$ cat src/rtl/cla_16x16_if.sv
// cla_16x16_if -- operand/result bundle for the 16-bit carry-lookahead adder.
//   a, b  : 16-bit unsigned operands (master -> slave)
//   cin   : carry-in into bit 0      (master -> slave)
//   sum   : 17-bit registered result, sum[16] = carry-out (slave -> master)
interface cla_16x16_if #(
    parameter int WIDTH = 16
);
    logic [WIDTH-1:0] a;
    logic [WIDTH-1:0] b;
    logic             cin;
    logic [WIDTH:0]   sum;

    modport master (output a, output b, output cin, input sum);
    modport slave  (input a, input b, input cin, output sum);
endinterface

$ cat src/rtl/cla_16x16.sv
// cla_16x16 -- two-level carry-lookahead adder, 16-bit operands, registered
// 17-bit result (latency 1, a new operand pair accepted every cycle).
//   clk  : clock, rising edge
//   rst  : synchronous active-high reset, clears sum
//   bus  : cla_16x16_if.slave carrying a, b, cin in and sum out
// Four 4-bit lookahead groups each report group propagate/generate; a
// second-level unit forms all group carry-ins in parallel from those and cin.

// cla_group4 -- 4-bit lookahead group, usable standalone as a 4-bit adder.
//   x, y : 4-bit operands     ci : carry-in
//   s    : 4-bit sum          co : carry-out ({co,s} = x + y + ci)
//   pg   : group propagate    gg : group generate
module cla_group4 (
    input  logic [3:0] x,
    input  logic [3:0] y,
    input  logic       ci,
    output logic [3:0] s,
    output logic       co,
    output logic       pg,
    output logic       gg
);
    logic [3:0] p, g, c;

    assign p = x ^ y;
    assign g = x & y;

    // Every carry is a flat sum-of-products of ci and the bit p/g terms.
    assign c[0] = ci;
    assign c[1] = g[0] | (p[0] & ci);
    assign c[2] = g[1] | (p[1] & g[0]) | (p[1] & p[0] & ci);
    assign c[3] = g[2] | (p[2] & g[1]) | (p[2] & p[1] & g[0])
                | (p[2] & p[1] & p[0] & ci);
    assign co   = g[3] | (p[3] & g[2]) | (p[3] & p[2] & g[1])
                | (p[3] & p[2] & p[1] & g[0]) | (p[3] & p[2] & p[1] & p[0] & ci);

    assign pg = &p;
    assign gg = g[3] | (p[3] & g[2]) | (p[3] & p[2] & g[1])
              | (p[3] & p[2] & p[1] & g[0]);

    assign s = p ^ c;
endmodule

module cla_16x16 #(
    parameter int WIDTH = 16,   // fixed: 4 groups x 4 bits
    parameter int GROUP = 4     // fixed
) (
    input  logic        clk,
    input  logic        rst,
    cla_16x16_if.slave  bus
);
    localparam int NGRP = WIDTH / GROUP;

    logic [NGRP-1:0][GROUP-1:0] grp_s;
    logic [NGRP-1:0]            grp_pg, grp_gg, grp_co;
    logic [NGRP:0]              gc;     // gc[i] = carry into group i, gc[NGRP] = C16
    logic [WIDTH:0]             sum_q;

    for (genvar i = 0; i < NGRP; i++) begin : g_grp
        cla_group4 u_grp (
            .x  (bus.a[i*GROUP +: GROUP]),
            .y  (bus.b[i*GROUP +: GROUP]),
            .ci (gc[i]),
            .s  (grp_s[i]),
            .co (grp_co[i]),
            .pg (grp_pg[i]),
            .gg (grp_gg[i])
        );
    end

    // Second-level lookahead: each group carry-in expanded directly from
    // cin and the group P/G, so nothing ripples between groups.
    assign gc[0] = bus.cin;
    assign gc[1] = grp_gg[0] | (grp_pg[0] & bus.cin);
    assign gc[2] = grp_gg[1] | (grp_pg[1] & grp_gg[0])
                 | (grp_pg[1] & grp_pg[0] & bus.cin);
    assign gc[3] = grp_gg[2] | (grp_pg[2] & grp_gg[1])
                 | (grp_pg[2] & grp_pg[1] & grp_gg[0])
                 | (grp_pg[2] & grp_pg[1] & grp_pg[0] & bus.cin);
    assign gc[4] = grp_gg[3] | (grp_pg[3] & grp_gg[2])
                 | (grp_pg[3] & grp_pg[2] & grp_gg[1])
                 | (grp_pg[3] & grp_pg[2] & grp_pg[1] & grp_gg[0])
                 | (grp_pg[3] & grp_pg[2] & grp_pg[1] & grp_pg[0] & bus.cin);

    // The per-group carry-outs are redundant with the second-level carries;
    // they only serve as a consistency check between the two levels.
    a_carry_agree: assert property (@(posedge clk) disable iff (rst)
        grp_co == gc[NGRP:1]);

    always_ff @(posedge clk) begin
        if (rst) sum_q <= '0;
        else     sum_q <= {gc[NGRP], grp_s};
    end

    assign bus.sum = sum_q;
endmodule

$ cat src/flat_wrapper.sv
// flat-port wrapper written by rule: the top's interface ports become plain ports
module cla_16x16_flat 
#(
    parameter int WIDTH = 16,                              
    parameter int GROUP = 4             
)
  (clk, rst, bus_a, bus_b, bus_cin, bus_sum);
  cla_16x16_if #(.WIDTH(WIDTH)) bus_i ();
  input  logic clk;
  input  logic rst;
  input wire logic [$bits(bus_i.a)-1:0] bus_a;
  input wire logic [$bits(bus_i.b)-1:0] bus_b;
  input wire logic [$bits(bus_i.cin)-1:0] bus_cin;
  output wire logic [$bits(bus_i.sum)-1:0] bus_sum;
  assign bus_i.a = bus_a;
  assign bus_i.b = bus_b;
  assign bus_i.cin = bus_cin;
  assign bus_sum = bus_i.sum;
  cla_16x16 #(.WIDTH(WIDTH), .GROUP(GROUP)) u_core (.clk(clk), .rst(rst), .bus(bus_i));
endmodule
$ cat config.mk
export PLATFORM = asap7
export DESIGN_NAME = cla_16x16_flat
export DESIGN_NICKNAME = d
export VERILOG_FILES = /design/src/rtl/cla_16x16_if.sv /design/src/rtl/cla_16x16.sv /design/src/flat_wrapper.sv
export SDC_FILE = /design/constraint.sdc
export NUM_CORES = 1
export LEC_CHECK = 0
export ABC_AREA = 1
export BUFFER_PORTS_ARGS = -buffer_cell BUFx2_ASAP7_75t_R
export CORE_MARGIN = 3
export CORE_UTILIZATION = 35
export CORNER = BC
export CTS_BUF_LIST = BUFx2_ASAP7_75t_R BUFx4_ASAP7_75t_R BUFx8_ASAP7_75t_R
export DETAILED_ROUTE_END_ITERATION = 6
export GPL_ROUTABILITY_DRIVEN = 0
export PLACE_DENSITY = 0.65
export SYNTH_ARGS = -nofsm -noshare
export SYNTH_HDL_FRONTEND = slang
export SYNTH_SLANG_ARGS = --single-unit
$ cat constraint.sdc
# times in ps, capacitances in fF
create_clock -name clk -period 190 [get_ports clk]
set_input_delay 19 -clock clk [delete_from_list [all_inputs] [get_ports clk]]
set_output_delay 19 -clock clk [all_outputs]
set_load 5 [all_outputs]
==> results of run 1 <==
[power by group]
part           internal, mW  total [mW]  leakage, nW  switching (mW)
Sequential            0.156       0.160         2.71         0.00418
Combinational         0.105       0.242         14.6           0.137
Clock                0.0232      0.0689        0.163          0.0457
[layer usage]
metal | wire length (um) | GRT usage, % | part of all wire (%) | vias to the layer above
M7 | 0 | 0 | 0 | -
M6 | 0 | 0 | 0 | 0
M5 | 56 | 2.56 | 12 | 2
M4 | 67 | 1.92 | 15 | 32
M3 | 183 | 4.82 | 40 | 61
M2 | 155 | 5.72 | 34 | 766
M1 | - | - | - | 709
[logic make-up (layout without fill, tap and decap cells)]
group / after synthesis / count (layout) / synth area share (%)
and+or+nand+nor: 64 / 64 / 28.9
DFF: 17 / 17 / 21.9
adders and majority gates: 5 / 5 / 4.51
AOI/OAI and AO/OA: 46 / 46 / 22.9
xor gates and xnor gates: 18 / 18 / 12.8
buffers and inverters: 45 / 108 / 9.09
[layout make-up]
| type | count | area, um2 | area share [%] |
|---|---|---|---|
| multi-input cells | 133 | 15.6 | 53.9 |
| clock inverters | 1 | 0.0583 | 0.201 |
| clock buffers | 3 | 0.219 | 0.755 |
| inverters | 44 | 1.98 | 6.84 |
| repair buffers | 60 | 4.51 | 15.6 |
| well taps | 56 | 1.63 | 5.64 |
| flip-flops and latches | 17 | 4.96 | 17.1 |
[critical path: stages]
cell     delay [ps]
BUFx2            17
XOR2x2           22
NAND2x1          15
NOR2x2           14
NAND2x2          11
NOR2x2           10
NOR2x1           11
FAx1             33
AND2x2           18
[path summary, 6_finish.rpt]
| kind | from | to | slack (ps) | cells past startpoint |
|---|---|---|---|---|
| setup / recovery | bus_b[6] | u_core.bus.sum[12] | 45 | 9 |
| hold / removal | rst | u_core.bus.sum[14] | 4 | 2 |
[per-stage QoR]
| step | utilization (%) | area [um2] |
|---|---|---|
| 6_report | 47.9 | 29.0 |
| 5_1_grt | 47.9 | 29.0 |
| 4_1_cts | 47.9 | 29.0 |
| 3_5_place_dp | 47.5 | 28.7 |
| 3_3_place_gp | 47.5 | 28.7 |
| 2_1_floorplan | - | 22.6 |
[cell usage in the layout, fill, tap and decap left out]
| cell type | count |
|---|---|
| NOR2x1 | 17 |
| AND2x4 | 2 |
| NAND2x1 | 23 |
| OA21x2 | 11 |
| BUFx2 | 54 |
| AND2x2 | 5 |
| INVx2 | 5 |
| AOI22x1 | 1 |
| NAND3x1 | 4 |
| NOR2x2 | 6 |
| INVx1 | 40 |
| FAx1 | 5 |
| BUFx3 | 9 |
| AOI21x1 | 15 |
| OAI21x1 | 17 |
| NAND2x2 | 3 |
| AO21x1 | 2 |
| OR2x2 | 1 |
| XOR2x2 | 13 |
| XNOR2x2 | 5 |
| AND3x1 | 3 |
| DFFHQNx1 | 17 |
==> metrics, run 1 <==
syn_nets 235; Cells after DPL 310; Synth area leaders DFFHQNx1 22%, XOR2x2 9.2%, NAND2x1 8.9%; clk sink count 17; DR WL/cell 1.47 um; Peak supply drop 2.49 mV; Die X-Extent 14.0 um; period utilisation layout 76.4%; CTS Hold Buffers Added 0; Mapped Area 22.6 um2; Yosys reg bits 17; Pwr Density 16300 mW/mm2; final-report setup violation count 0; GRT overflow 0; drt first pass iters 4; synth unique cells 21; Fillers 361; clock buffer count from CTS 3; Die Ht 14.0 um; CTS tree built; max reg flops 17; # DRC 0; Total Neg Setup Slack 0 ps; top cells by instance count after synthesis 40 x INVx1, 23 x NAND2x1, 17 x DFFHQNx1, 17 x NOR2x1, 17 x OAI21x1; H-Tree Depth 1; clock buffer depth 2; Tightest Pin Transition 58.7 ps; die area 197 um2; Lkg Pwr 17.4 nW; fin crit period 145 ps; vias 1570; Routed Antenna Nets 0; port bufs 51; gr usage total 3.01%; core footprint 60.4 um2; Critical Path Fanout Max 4; pin count of the biggest net entering global routing 11; Tightest Hold Check Type in -> reg; share of cells above drive strength 1 44.2%; Hold Slack 4.20 ps; run status complete, no violations; Antenna Cells 0; global-route wire length before repair 746 um; Slew Limit Fails 0; vias in the first global route 1549; row cnt 28; Max Cap Viol 0; YS warnings 1; Setup WS pre-CTS 2.68 ps; fmax 6890 MHz; Mapped Cells 195; Reg clk slew, reported paths 22 ps; PnR Total Power 0.471 mW; Worst setup EP type flop; asr flop ratio synth 0%; Data required, critical path 217 ps; RSZ-0062 raised after global routing no; Post-CTS Setup Inserts 0; area leader, netlist DFFHQNx1; IO Pins 52; Root Driver BUFx2; Total Wirelength 462 um; Syn Area/Cell 0.116 um2; Final #Nets 299; post-synth top area share 21.9%; DRC violation total after the first TritonRoute iteration 21; crit path launch type input pin; PnR worst setup slack 44.9 ps; Area growth syn-to-layout 28.0%; placed wire-length estimate 435 um; final cell count without fillers 314; Initial Util 37.5%; Main synth FF type DFFHQNx1; most numerous cell in the Yosys netlist INVx1; Vias/cell 5.00; Hold Vio Cnt, Final 0; post-cts sizing count 0; Setup CP Type in -> reg; max_slew headroom 81.7%; critical path arrival 172 ps; register area share after synthesis 21.9%
Power figures use the tool's default switching activity.
==> run 2: changes to the inputs <==
ABC_AREA = 0   (was 1)
PLACE_DENSITY = 0.67   (was 0.65)
clock period = 140 ps   (was 190 ps; I/O delays follow)
==> metrics, run 2 <==
Hold Slack 1.79 ps (was 4.20 ps); Mapped Area 17.9 um2 (was 22.6 um2); Slew Limit Fails 0 (unchanged); Routed Antenna Nets 0 (unchanged); Die X-Extent 13.1 um (was 14.0 um); drt first pass iters 2 (was 4); fmax 6280 MHz; area of placed instances 26.1 um2 (was 28.7 um2); critical path arrival 184 ps (was 172 ps); clock buffer count from CTS 3 (unchanged); gr usage total 2.97% (was 3.01%); Setup CP Type in -> reg (unchanged); Lkg Pwr 19.5 nW (was 17.4 nW); syn_nets 175 (was 235); max_slew headroom 78.2% (was 81.7%); Reg clk slew, reported paths 20 ps (was 22 ps); Antenna Cells 0 (unchanged); Hold Vio Cnt, Final 0 (unchanged); area leader, netlist DFFHQNx1 (unchanged); Initial Util 37.4% (was 37.5%); RSZ-0062 raised after global routing yes (was no); final-report setup violation count 7 (was 0); GRT overflow 0 (unchanged); Worst setup EP type flop (unchanged); max reg flops 17 (unchanged); Yosys reg bits 17 (unchanged); Area growth syn-to-layout 56.1% (was 28.0%); Synth area leaders DFFHQNx1 28%, XOR2x2 12%, AND2x2 9.3% (was DFFHQNx1 22%, XOR2x2 9.2%, NAND2x1 8.9%); Tightest Pin Transition 69.6 ps (was 58.7 ps); H-Tree Depth 1 (unchanged); Data required, critical path 165 ps (was 217 ps); Vias/cell 4.78 (was 5.00); Main synth FF type DFFHQNx1 (unchanged); post-synth top area share 27.8% (was 21.9%); Final #Nets 268 (was 299); Tightest Hold Check Type in -> reg (unchanged); core footprint 47.7 um2 (was 60.4 um2); XOR/XNOR Fraction of Synth Area 24.1% (was 12.8%); Root Driver BUFx2 (unchanged); Peak supply drop 4.18 mV (was 2.49 mV); most numerous cell in the Yosys netlist INVx1 (unchanged); top cells by instance count after synthesis 27 x INVx1, 19 x AND2x2, 17 x DFFHQNx1, 13 x XOR2x2, 9 x MAJx2 (was 40 x INVx1, 23 x NAND2x1, 17 x DFFHQNx1, 17 x NOR2x1, 17 x OAI21x1); Die Ht 13.1 um (was 14.0 um); hold depth 3 (was 2); port bufs 51 (unchanged); PnR worst setup slack -19.2 ps (was 44.9 ps); global-route wire length before repair 660 um (was 746 um); Total Neg Setup Slack -73.9 ps (was 0 ps); final cell count without fillers 277 (was 314); fin crit period 159 ps; row cnt 25 (was 28); placed wire-length estimate 388 um (was 435 um); clk sink count 17 (unchanged); Total Wirelength 410 um (was 462 um); DR WL/cell 1.48 um (was 1.47 um); Adder-Cell Fraction of Synth Area 12.3% (was 4.51%); post-synthesis compound-gate area fraction 11.4% (was 22.9%); crit path launch type input pin (unchanged); pin count of the biggest net entering global routing 15 (was 11); die area 173 um2 (was 197 um2); YS warnings 1 (unchanged); Critical Path Fanout Max 3 (was 4); Syn Area/Cell 0.132 um2 (was 0.116 um2); register area share after synthesis 27.8% (was 21.9%); Final Core Density 58.4% (was 47.9%); Max Cap Viol 0 (unchanged); clock buffer depth 2 (unchanged); Cells after DPL 271 (was 310); violated checks negative setup slack; CTS tree built (unchanged); design area 27.9 um2 (was 29.0 um2); asr flop ratio synth 0% (unchanged); DRC violation total after the first TritonRoute iteration 22 (was 21); post-synthesis simple-gate area fraction 17.4% (was 28.9%); IO Pins 52 (unchanged); Hold Path Sink u_core.bus.sum[0] (was u_core.bus.sum[14]); # DRC 0 (unchanged); most common cell after layout, fill and taps aside BUFx3 (was BUFx2); synth unique cells 23 (was 21); share of cells above drive strength 1 67.0% (was 44.2%); Mapped Cells 135 (was 195); Pwr Density 24000 mW/mm2 (was 16300 mW/mm2); run status complete, but fails checks (was complete, no violations); vias in the first global route 1383 (was 1549); Min-Delay Startpoint rst (unchanged); most frequent cells in the layout 39 x BUFx3, 36 x BUFx2, 26 x INVx1 (was 54 x BUFx2, 40 x INVx1, 23 x NAND2x1); largest family of logic cells by synthesized area XOR/XNOR gates (was simple AND/OR/NAND/NOR gates); vias 1325 (was 1570); period utilisation layout 114%
run 2: worst max-delay path by stage:
| stage | startpoint | endpoint | slack, ps | cells past startpoint |
|---|---|---|---|---|
| floorplan | bus_a[0] | u_core.bus.sum[9] | -47 | 8 |
| global placement | bus_a[0] | u_core.bus.sum[9] | -64 | 9 |
| detailed placement | bus_b[2] | u_core.bus.sum[9] | -66 | 9 |
| CTS | bus_cin | u_core.bus.sum[9] | -23 | 9 |
| global route | bus_a[3] | u_core.bus.sum[9] | -23 | 9 |
| finish | bus_a[3] | u_core.bus.sum[9] | -19 | 9 |
run 2: kinds of logic after synthesis:
group	Yosys count
buffers and inverters	28
and+or+nand+nor	33
xor gates and xnor gates	26
AOI/OAI and AO/OA	17
adders and majority gates	14
DFF	17
run 2: cell type report:
cell class	count	area, um2
fillers	278	19.9
multi-input cells	90	11.7
repair buffers	89	8.31
flip-flops and latches	17	4.96
well taps	50	1.46
inverters	27	1.20
clock buffers	4	0.292
run 2: power by group:
part,internal [mW],switching [mW],total [mW]
clock,0.0382,0.0548,0.0930
sequential,0.218,0.00671,0.225
combinational,0.204,0.148,0.352
run 2: metal layers:
| metal | GRT usage [%] | up-vias | routed length, um |
|---|---|---|---|
| M1 | - | 583 | - |
| M2 | 5.29 | 655 | 145 |
| M3 | 5.29 | 58 | 167 |
| M4 | 1.55 | 29 | 46 |
| M5 | 2.54 | 0 | 51 |
| M6 | 0 | 0 | 0 |
| M7 | 0 | - | 0 |
run 2: worst max-delay path: stages:
cell     delay (ps)
BUFx6f            9
XOR2x1           16
AND4x1           22
AO32x1           24
AO221x1          29
INVx1            10
FAx1             17
XOR2x2           27
AND2x2           14
run 2: what timing repair did:
action | 4_1_cts | 5_1_grt
setup buffers | 1 | 0
cloned | 0 | 0
setup endpoints to repair | 11 | 9
pin swaps | 25 | 10
hold buffers | 1 | 0
hold endpoints to repair | 3 | 0
gates resized for setup | 54 | 0
run 2: metrics by stage:
stage,total power [mW],setup slack (ps)
6_report,0.670,-19.2
3_3_place_gp,0.569,-64.3
4_1_cts,0.678,-22.7
3_5_place_dp,0.570,-66.1
2_1_floorplan,0.453,-46.9
5_1_grt,0.694,-22.7
